[config.mk]
export PLATFORM = ihp-sg13g2
export DESIGN_NAME = alu_ctrl_muldiv
export DESIGN_NICKNAME = d
export VERILOG_FILES = /design/src/rtl/alu_pkg.sv /design/src/rtl/md_iter.sv /design/src/rtl/alu_ctrl_muldiv.sv
export SDC_FILE = /design/constraint.sdc
export NUM_CORES = 1
export LEC_CHECK = 0
export BUFFER_PORTS_ARGS = -buffer_cell sg13g2_buf_1
export CORE_MARGIN = 22
export CORE_UTILIZATION = 40
export DETAILED_ROUTE_END_ITERATION = 10
export PLACE_DENSITY = 0.63
export SETUP_SLACK_MARGIN = 0.3
export SLEW_MARGIN = 10
export SYNTH_ARGS = -nofsm -noshare
export SYNTH_HDL_FRONTEND = slang
export SYNTH_HIERARCHICAL = 1
export SYNTH_SLANG_ARGS = --single-unit
[constraint.sdc]
create_clock -name clk -period 3.95 [get_ports clk]
set_input_delay 0.1975 -clock clk [delete_from_list [all_inputs] [get_ports clk]]
set_output_delay 0.1975 -clock clk [all_outputs]
set_load 0.03 [all_outputs]
[src/rtl/alu_pkg.sv]
// Shared ALU-control definitions: opcodes, func/class codes, FSM states, md request payload.
// The optional ALUC_UNSIGNED_EN macro is consumed by the top level; the codes live here unconditionally.
package alu_pkg;

  localparam int unsigned ALU_OP_W = 4;
  typedef logic [ALU_OP_W-1:0] alu_op_t;

  localparam alu_op_t ALU_AND     = 4'h0;
  localparam alu_op_t ALU_OR      = 4'h1;
  localparam alu_op_t ALU_ADD     = 4'h2;
  localparam alu_op_t ALU_SUB     = 4'h3;
  localparam alu_op_t ALU_SLT     = 4'h4;
  localparam alu_op_t ALU_DIV     = 4'h5;
  localparam alu_op_t ALU_NOP     = 4'h6;
  localparam alu_op_t ALU_MUL     = 4'h7;
  localparam alu_op_t ALU_PASS_HI = 4'h8;
  localparam alu_op_t ALU_PASS_LO = 4'h9;

  localparam logic [5:0] FN_NOP   = 6'b000000;
  localparam logic [5:0] FN_MFHI  = 6'b010000;
  localparam logic [5:0] FN_MFLO  = 6'b010010;
  localparam logic [5:0] FN_MULT  = 6'b011000;
  localparam logic [5:0] FN_MULTU = 6'b011001;
  localparam logic [5:0] FN_DIV   = 6'b011010;
  localparam logic [5:0] FN_DIVU  = 6'b011011;
  localparam logic [5:0] FN_ADD   = 6'b100000;
  localparam logic [5:0] FN_SUB   = 6'b100010;
  localparam logic [5:0] FN_AND   = 6'b100100;
  localparam logic [5:0] FN_OR    = 6'b100101;
  localparam logic [5:0] FN_SLT   = 6'b101010;

  localparam logic [2:0] UC_ADD   = 3'b000;
  localparam logic [2:0] UC_SUB   = 3'b001;
  localparam logic [2:0] UC_AND   = 3'b010;
  localparam logic [2:0] UC_OR    = 3'b011;
  localparam logic [2:0] UC_SLT   = 3'b100;
  localparam logic [2:0] UC_RTYPE = 3'b111;

  typedef enum logic [1:0] {ST_IDLE, ST_MUL, ST_DIV, ST_DONE} md_state_t;

  typedef struct packed {
    logic is_div;
    logic is_signed;
  } md_req_t;

endpackage

[src/rtl/md_iter.sv]
// Iterative one-bit-per-cycle multiply (shift-add) / divide (restoring) datapath.
// Works on magnitudes; sign fixup and divide-by-zero result are applied on the combinational result.
module md_iter
  import alu_pkg::*;
#(
  parameter int unsigned WIDTH = 32
) (
  input  logic             clk,
  input  logic             rst,
  input  logic             start,
  input  md_req_t          req,
  input  logic [WIDTH-1:0] a,
  input  logic [WIDTH-1:0] b,
  output logic             last_c,
  output logic             done,
  output logic             dbz,
  output logic [WIDTH-1:0] res_hi_c,
  output logic [WIDTH-1:0] res_lo_c
);

  localparam int unsigned CW = (WIDTH > 1) ? $clog2(WIDTH) : 1;
  localparam int unsigned W2 = 2 * WIDTH;

  // acc is {product} for multiply and {remainder, quotient} for divide
  logic [W2-1:0]    acc, acc_nxt, prod;
  logic [WIDTH-1:0] dvsr, raw_a, mag_a, mag_b, quo, rem;
  logic [CW-1:0]    cnt;
  logic             busy, is_div, neg_q, neg_r, sa, sb;
  logic [WIDTH:0]   sum, shifted, diff;

  always_comb begin
    sa    = req.is_signed & a[WIDTH-1];
    sb    = req.is_signed & b[WIDTH-1];
    mag_a = sa ? (~a + WIDTH'(1)) : a;
    mag_b = sb ? (~b + WIDTH'(1)) : b;
  end

  // One iteration step for each operation
  always_comb begin
    sum     = {1'b0, acc[W2-1:WIDTH]} + {1'b0, dvsr};
    shifted = acc[W2-1:WIDTH-1];
    diff    = shifted - {1'b0, dvsr};
    acc_nxt = '0;
    if (!is_div) begin
      acc_nxt = acc[0] ? {sum, acc[WIDTH-1:1]} : {1'b0, acc[W2-1:1]};
    end else if (diff[WIDTH]) begin
      acc_nxt = {shifted[WIDTH-1:0], acc[WIDTH-2:0], 1'b0};
    end else begin
      acc_nxt = {diff[WIDTH-1:0], acc[WIDTH-2:0], 1'b1};
    end
  end

  assign last_c = busy && (cnt == '0);

  always_ff @(posedge clk) begin
    if (rst) begin
      acc    <= '0;
      dvsr   <= '0;
      raw_a  <= '0;
      cnt    <= '0;
      busy   <= 1'b0;
      is_div <= 1'b0;
      neg_q  <= 1'b0;
      neg_r  <= 1'b0;
      dbz    <= 1'b0;
      done   <= 1'b0;
    end else begin
      done <= last_c;
      if (start) begin
        acc    <= {{WIDTH{1'b0}}, mag_a};
        dvsr   <= mag_b;
        raw_a  <= a;
        cnt    <= CW'(WIDTH - 1);
        busy   <= 1'b1;
        is_div <= req.is_div;
        neg_q  <= sa ^ sb;
        neg_r  <= sa;
        dbz    <= req.is_div && (b == '0);
      end else if (busy) begin
        acc <= acc_nxt;
        cnt <= cnt - CW'(1);
        if (cnt == '0) busy <= 1'b0;
      end
    end
  end

  // Signed fixup by two's-complement negation of the magnitude result
  always_comb begin
    prod = neg_q ? (~acc + W2'(1)) : acc;
    quo  = neg_q ? (~acc[WIDTH-1:0] + WIDTH'(1)) : acc[WIDTH-1:0];
    rem  = neg_r ? (~acc[W2-1:WIDTH] + WIDTH'(1)) : acc[W2-1:WIDTH];
    if (!is_div) begin
      res_hi_c = prod[W2-1:WIDTH];
      res_lo_c = prod[WIDTH-1:0];
    end else if (dbz) begin
      res_hi_c = raw_a;
      res_lo_c = '1;
    end else begin
      res_hi_c = rem;
      res_lo_c = quo;
    end
  end

endmodule

[src/rtl/alu_ctrl_muldiv.sv]
// EX-stage ALU control: opcode decode, mul/div sequencing FSM, pipeline stall and HI/LO.
// Define ALUC_UNSIGNED_EN to enable the MULTU/DIVU functions.
module alu_ctrl_muldiv
  import alu_pkg::*;
#(
  parameter int unsigned WIDTH = 32,
  parameter int unsigned OP_W  = 4
) (
  input  logic             clk,
  input  logic             rst,
  input  logic [2:0]       UC_aluOp,
  input  logic [5:0]       func,
  input  logic             valid_in,
  input  logic [WIDTH-1:0] op_a,
  input  logic [WIDTH-1:0] op_b,
  output logic [OP_W-1:0]  ALU_aluOp,
  output logic             stall,
  output logic             md_busy,
  output logic [WIDTH-1:0] hi,
  output logic [WIDTH-1:0] lo,
  output logic             div_by_zero
);

`ifdef ALUC_UNSIGNED_EN
  localparam bit UNS_EN = 1'b1;
`else
  localparam bit UNS_EN = 1'b0;
`endif

  md_state_t        state;
  alu_op_t          op;
  md_req_t          req;
  logic             is_md, launch_c;
  logic             md_last_c, md_done, md_dbz;
  logic [WIDTH-1:0] md_hi_c, md_lo_c;

  // Opcode decode; every unlisted encoding falls through to NOP
  always_comb begin
    op    = ALU_NOP;
    is_md = 1'b0;
    req   = '0;
    case (UC_aluOp)
      UC_ADD:   op = ALU_ADD;
      UC_SUB:   op = ALU_SUB;
      UC_AND:   op = ALU_AND;
      UC_OR:    op = ALU_OR;
      UC_SLT:   op = ALU_SLT;
      UC_RTYPE: begin
        case (func)
          FN_AND:  op = ALU_AND;
          FN_OR:   op = ALU_OR;
          FN_ADD:  op = ALU_ADD;
          FN_SUB:  op = ALU_SUB;
          FN_SLT:  op = ALU_SLT;
          FN_NOP:  op = ALU_NOP;
          FN_MFHI: op = ALU_PASS_HI;
          FN_MFLO: op = ALU_PASS_LO;
          FN_MULT: begin
            op            = ALU_MUL;
            is_md         = 1'b1;
            req.is_signed = 1'b1;
          end
          FN_DIV: begin
            op            = ALU_DIV;
            is_md         = 1'b1;
            req.is_div    = 1'b1;
            req.is_signed = 1'b1;
          end
          FN_MULTU: begin
            if (UNS_EN) begin
              op    = ALU_MUL;
              is_md = 1'b1;
            end
          end
          FN_DIVU: begin
            if (UNS_EN) begin
              op         = ALU_DIV;
              is_md      = 1'b1;
              req.is_div = 1'b1;
            end
          end
          default: op = ALU_NOP;
        endcase
      end
      default: op = ALU_NOP;
    endcase
  end

  assign ALU_aluOp = OP_W'(op);
  assign launch_c  = !rst && (state == ST_IDLE) && valid_in && is_md;
  assign stall     = launch_c || (!rst && ((state == ST_MUL) || (state == ST_DIV)));
  assign md_busy   = (state != ST_IDLE);

  md_iter #(.WIDTH(WIDTH)) u_md_iter (
    .clk      (clk),
    .rst      (rst),
    .start    (launch_c),
    .req      (req),
    .a        (op_a),
    .b        (op_b),
    .last_c   (md_last_c),
    .done     (md_done),
    .dbz      (md_dbz),
    .res_hi_c (md_hi_c),
    .res_lo_c (md_lo_c)
  );

  // DONE never relaunches: the stalled instruction is still decoded during it
  always_ff @(posedge clk) begin
    if (rst) begin
      state       <= ST_IDLE;
      hi          <= '0;
      lo          <= '0;
      div_by_zero <= 1'b0;
    end else begin
      div_by_zero <= 1'b0;
      case (state)
        ST_IDLE: begin
          if (launch_c) state <= req.is_div ? ST_DIV : ST_MUL;
        end
        ST_MUL, ST_DIV: begin
          if (md_last_c) begin
            state       <= ST_DONE;
            div_by_zero <= md_dbz;
          end
        end
        ST_DONE: begin
          if (md_done) begin
            hi <= md_hi_c;
            lo <= md_lo_c;
          end
          state <= ST_IDLE;
        end
        default: state <= ST_IDLE;
      endcase
    end
  end

endmodule

Word level (Yosys, flattened, before mapping)
Cells that the tools add are included.
Widths: inputs -> output; s select.
{"block": "word_totals", "register_bits": 206, "latchBits": 0, "ram_bits": 0, "mem_bits_ro": 0, "input_bits": 76, "out_inout_bits": 71, "memories": 0}
{"block": "classes", "add_sub_neg": 8, "n_mul": 0, "div_mod_pow": 0, "n_lt_le_gt_ge": 0, "n_eq_ne": 19, "shift": 0, "muxes": 29, "n_bitwise": 10, "n_reduce_logical": 21}
{"op": "$mux 32", "n": 10}
{"op": "$mux 64", "n": 4}
{"op": "$add 32x1->32 const B", "n": 4}
{"op": "$not 32->32", "n": 4}
{"op": "$add 64x1->64 const B", "n": 1}
{"op": "$not 64->64", "n": 1}
{"op": "$pmux 4 s9", "n": 1}
{"op": "$add 32x32->33", "n": 1}
{"op": "$sub 33x32->33", "n": 1}
{"op": "$logic_not 32->1", "n": 1}
{"op": "$eq 6x6->1 const B", "n": 5}
{"op": "$eq 6x5->1 const B", "n": 4}
{"op": "$pmux 4 s6", "n": 1}
{"op": "$mux 5", "n": 2}
{"op": "$mux 2", "n": 4}
{"op": "$eq 3x2->1 const B", "n": 2}
{"op": "$eq 3x3->1 const B", "n": 2}
{"op": "$logic_and 1x1->1", "n": 6}
{"op": "$mux 1", "n": 6}
{"op": "$pmux 2 s3", "n": 1}
{"op": "$reduce_or 2->1", "n": 3}
{"op": "$logic_not 5->1", "n": 1}
{"op": "$sub 5x1->5 const B", "n": 1}
{"op": "$eq 2x2->1 const B", "n": 2}
{"op": "other kinds (14)", "n": 19}

Longest topological paths before layout
{"block": "depth", "ltp_word": 7, "mapped_depth": 24, "depth_no_buf": 18}

Cells and area by module
Netlist, hierarchy kept.
{"mod": "md_iter", "n_inst": 1, "cells_each": 2213, "area_each_um2": 26574.6, "seq_area_each_um2": 6809.4}
{"mod": "alu_ctrl_muldiv", "n_inst": 1, "cells_each": 339, "area_each_um2": 5499.3, "seq_area_each_um2": 3282.2}

Least setup slack after synthesis
Ideal clock, no wire load.
{"block": "synth_path", "path_kind": "reg2reg", "startpoint": "register u_md_iter.acc[1]", "endpoint": "register hi[15]", "setup_time_ps": 126, "t_arrival_ps": 2626, "t_required_ps": 3824, "setup_slack_ps": 1198, "path_stages_with_launch": 23, "path_buffers": 5, "synth_period_minus_slack_ps": 2752, "path_cell_list": "dfrbpq_1 buf_8 or4_1 buf_4 nor4_2 nand4_1 nor4_2 nand4_1 nor4_2 nand2b_2 nor3_2 nand2b_2 or4_1 buf_4 or3_1 buf_4 buf_8 o21ai_1 xnor2_1 nor2_1 a21oi_1 nand2_1 a21oi_1"}
{"block": "synth_via", "elab_chain_len": 4}
{"element": "start: declaration", "line_no": "md_iter.sv:25", "rtl": "logic [W2-1:0] acc, acc_nxt, prod;"}
{"element": "start signal: assignment", "line_no": "md_iter.sv:70", "rtl": "acc <= {{WIDTH{1'b0}}, mag_a};"}
{"element": "start signal: assignment", "line_no": "md_iter.sv:80", "rtl": "acc <= acc_nxt;"}
{"element": "$not 64->64", "line_no": "md_iter.sv:89", "rtl": "prod = neg_q ? (~acc + W2'(1)) : acc;"}
{"element": "$add 64x1->64", "line_no": "md_iter.sv:89"}
{"element": "$mux 64", "line_no": "md_iter.sv:89"}
{"element": "$mux 32", "line_no": "md_iter.sv:92", "rtl": "if (!is_div) begin"}
{"element": "named net md_hi_c[15]", "line_no": "alu_ctrl_muldiv.sv:35", "rtl": "logic [WIDTH-1:0] md_hi_c, md_lo_c;"}
{"element": "end signal: assignment", "line_no": "alu_ctrl_muldiv.sv:129", "rtl": "hi <= md_hi_c;"}
{"element": "end: declaration", "line_no": "alu_ctrl_muldiv.sv:19", "rtl": "output logic [WIDTH-1:0] hi,"}
The timed path passes the listed nets, and every way through them passes these cells.
A chain may end at the register's enable or synchronous reset.

Worst setup path in the final report
{"block": "layout_path", "startpoint": "register u_md_iter.acc[31]", "endpoint": "register u_md_iter.acc[43]"}
{"block": "layout_via", "elab_chain_len": 3}
{"element": "$sub 33x32->33", "line_no": "md_iter.sv:42", "rtl": "diff = shifted - {1'b0, dvsr};"}
{"element": "$mux 64", "line_no": "md_iter.sv:46", "rtl": "end else if (diff[WIDTH]) begin"}
{"element": "$mux 64", "line_no": "md_iter.sv:44", "rtl": "if (!is_div) begin"}
Every way passes these cells.

==> results.ini <==
[run_status]
outcome = finished clean

[grt]
antenna_found_initial = 0
first_global_vias = 17249
gr-total-overflow = 0
track_usage_pct = 9.468
grt_start_max_net_pins = 9
grt_pass1_wl_um = 119700

[pwr]
p_sw_share_pct = 15.96
vdd_drop_max_mv = 12.85
combPwrFrac_pct = 3.2
leakagePower_nw = 2838
seqPwrFrac_pct = 58.1
p_int_mw = 4.090
p_clk_share_pct = 38.7
power.density_nw_per_um2 = 137.8
design_power_total_mw = 4.870
p_sw_mw = 0.7773

[cts]
cts_tree = done
cts_hold_buffers = 0
cts_buffers = 31
root_buffer = buf_16
cts_buffer_depth = 3
clk_latency_ns = 0.26
clkSinkCount = 206
cts.clk_slew.worst_paths_ns = 0.03
cts-htree-levels = 2
cts_resized = 0
postCtsSetupBuffers = 0

[drt]
wirelength_um = 78330
postRouteAntennaNets = 0
wl_per_cell_um = 27.24
routedLengthmetal2_um = 38910
drc = 0
routed.top_layer = Metal5
wl_metal4_um = 3549
vias_per_cell = 6.098
vias = 17538
drt_first_pass_iters = 5
routed-wl-metal3_um = 35830
drtIter0Drc = 981

[critical_path]
critPathTopFamily = compound AO/OA/AOI/OAI gates
cpPeakStageDelay_ns = 0.35
path_buf_inv = 3
required_ns = 4.09
regToRegSetupSlack_ns = 0.53
r2r-end = u_md_iter/acc[43]$_SDFFE_PP0P_
crit_slowest_cell = a221oi_1
worstSetupPathType = flop to flop
cp_max_fo = 8
cp_cell_sequence = nand2b_2, a221oi_1, o21ai_1, a21oi_2, o21ai_1, a21o_1, a21o_1, a22oi_1, a21o_1, a221oi_1, nor3_1, a221oi_1, xor2_1, buf_2, buf_2, buf_2, nor2_1, nor4_1, a21o_1
r2r_start = u_md_iter/acc[31]$_SDFFE_PP0P_
worstRegToRegCells = 19
path_common_cell = a21o_1
critPathLaunchType = flop
worstSetupEndpointType = flop
cp.arrival_ns = 3.56

[placed_design]
gp_routability_congestion = 0.5232
numPortBuffers = 146
place_hpwl_um = 64550
dpl.cell_count = 2834
placed_area_um2 = 33770
pre_cts_slack_ns = 0.5075

[synth]
synth_ff_type = dfrbpq_1
syn_avg_cell_area_um2 = 12.57
ys_types = 37
synth_cells = 2552
ys_top_cells_by_area = dfrbpq_1 31%, nand2_1 10%, xnor2_1 9.2%, a21oi_1 7.8%, nor2_1 6.9%
yosysTopAreaCellShare_pct = 31.46
syn_area_um2 = 32070
ys_seq_elements = 206
synth-seq-area-share_pct = 31.46
synth_common_cells = 444 x nand2_1, 306 x nor2_1, 277 x a21oi_1, 237 x buf_1, 206 x dfrbpq_1
yosysMostFrequentCell = nand2_1
synth_area_leader_cell = dfrbpq_1
ys_warn_count = 4

[timing]
setup_viol = 0
skew_ns = 0.01193
finalCritPeriodShare_pct = 86.52
layout_min_cycle_time_ns = 3.418
max_slew_margin_pct = 79.27
max_freq_mhz = 292.6
layout_setup_ws_ns = 0.5323
rsz0062_at_grt = yes
setup-tns-final_ns = 0
fanout_violations = 0
report.final.slew_viol_count = 0
worstMarginPinSlew_ns = 0.5197
finalHoldViolations = 0

[cells_and_area]
drive_gt1_share_pct = 2.608
nets = 2951
fin_cells = 2876
final_area_um2 = 35330
areaGrowthSynthToFinish_pct = 10.16
num_antenna_cells = 0

[floorplanning]
die_w_um = 327.2
die_y_um = 327.2
start_util_pct = 40.56
dieArea_um2 = 107000
core_area_um2 = 79080
tap_cells = 0
num_rows = 74
ios = 147

[worst_hold_path]
hold_class = primary input to flop
whs_path_depth = 3
whs_endpoint = u_md_iter/raw_a[7]$_SDFFE_PP0P_
min_from = op_a[7]

[job]
drv_cap = 0

per-stage QoR:
stage / util (%) / hold slack [ns]
finish: 44.68 / 0.1462
global route: 44.68 / 0.1212
CTS: 44.60 / 0.1064
detailed placement: 42.70 / 0.2910
global placement: 42.70 / 0.2868
floorplan: - / 0.2646
cells by family after synthesis:
kind of cell           after synthesis  share of synthesized area [%]
AND/OR/NAND/NOR                   1125                          29.23
AO/OA/AOI/OAI                      545                          16.35
buffers and inverters              380                          9.294
XOR/XNOR                           266                          12.04
flip-flops                         206                          31.46
multiplexers                        28                          1.584
other                                2                        0.04526
worst reg2reg max path, stage delays in order, from the launching register on:
cell	delay, ns
dfrbpq_1	0.24
nand2b_2	0.14
a221oi_1	0.08
o21ai_1	0.18
a21oi_2	0.13
o21ai_1	0.27
a21o_1	0.27
a21o_1	0.17
a22oi_1	0.12
a21o_1	0.17
a221oi_1	0.17
nor3_1	0.11
a221oi_1	0.35
xor2_1	0.21
buf_2	0.13
buf_2	0.13
buf_2	0.13
nor2_1	0.05
nor4_1	0.15
a21o_1	0.11
worst max path at each step:
| stage | startpoint | end | slack, ns | depth (start not counted) |
|---|---|---|---|---|
| 2_1_floorplan | u_md_iter/acc[1]$_SDFFE_PP0P_ | hi[15]$_SDFFE_PP0P_ | 1.20 | 22 |
| 3_3_place_gp | u_md_iter/acc[1]$_SDFFE_PP0P_ | hi[2]$_SDFFE_PP0P_ | 0.53 | 17 |
| 3_5_place_dp | u_md_iter/acc[1]$_SDFFE_PP0P_ | hi[2]$_SDFFE_PP0P_ | 0.51 | 17 |
| 4_1_cts | u_md_iter/acc[1]$_SDFFE_PP0P_ | hi[2]$_SDFFE_PP0P_ | 0.48 | 17 |
| 5_1_grt | u_md_iter/acc[31]$_SDFFE_PP0P_ | u_md_iter/acc[51]$_SDFFE_PP0P_ | 0.28 | 18 |
| 6_report | u_md_iter/acc[31]$_SDFFE_PP0P_ | u_md_iter/acc[43]$_SDFFE_PP0P_ | 0.53 | 19 |
power by group through the flow:
| stage | registers [mW] | logic, mW | clock network [mW] |
|---|---|---|---|
| global route | 2.83 | 0.176 | 1.98 |
| CTS | 2.83 | 0.152 | 1.90 |
| detailed placement | 2.85 | 0.152 | 0 |
| floorplan | 2.85 | 0.103 | 0 |
| finish | 2.83 | 0.157 | 1.88 |
| global placement | 2.85 | 0.148 | 0 |
registers in the layout (all words and copies together) (netlist names):
name              cells
u_md_iter/acc        64
hi                   32
lo                   32
u_md_iter/dvsr       32
u_md_iter/raw_a      32
u_md_iter/cnt         5
state                 2
div_by_zero           1
u_md_iter/busy        1
u_md_iter/dbz         1
u_md_iter/done        1
u_md_iter/is_div      1
u_md_iter/neg_q       1
u_md_iter/neg_r       1
metal layers:
layer | track usage, % | vias to the layer above
Metal3 | 15.48 | 537
Metal1 | - | 8943
Metal2 | 22.78 | 8052
Metal5 | 0 | -
Metal4 | 0.3553 | 6
cell type report:
cell class,instances,area (um^2)
tie cells,206,1495
multi-input cells,1964,18990
clock inverters,1,7.258
flip-flops and latches,206,10090
inverters,76,413.7
clock buffers,33,1497
fillers,5030,43750
repair buffers,390,2841
layout by cell type, fill, tap and decap left out, types with 16 or more instances in the layout:
| cell type | n |
|---|---|
| nand2_1 | 444 |
| buf_1 | 384 |
| nor2_1 | 306 |
| a21oi_1 | 277 |
| dfrbpq_1 | 206 |
| tiehi | 206 |
| xnor2_1 | 204 |
| o21ai_1 | 187 |
| nor3_1 | 78 |
| inv_1 | 76 |
| nand2b_1 | 68 |
| xor2_1 | 62 |
| nand3_1 | 36 |
| buf_16 | 33 |
| nor2b_1 | 30 |
| a22oi_1 | 28 |
| mux2_1 | 28 |
| nand4_1 | 26 |
| a221oi_1 | 26 |
| or2_1 | 25 |
| or3_1 | 24 |
| a21o_1 | 22 |
| and2_1 | 16 |
(Power assumes the default switching activity.)
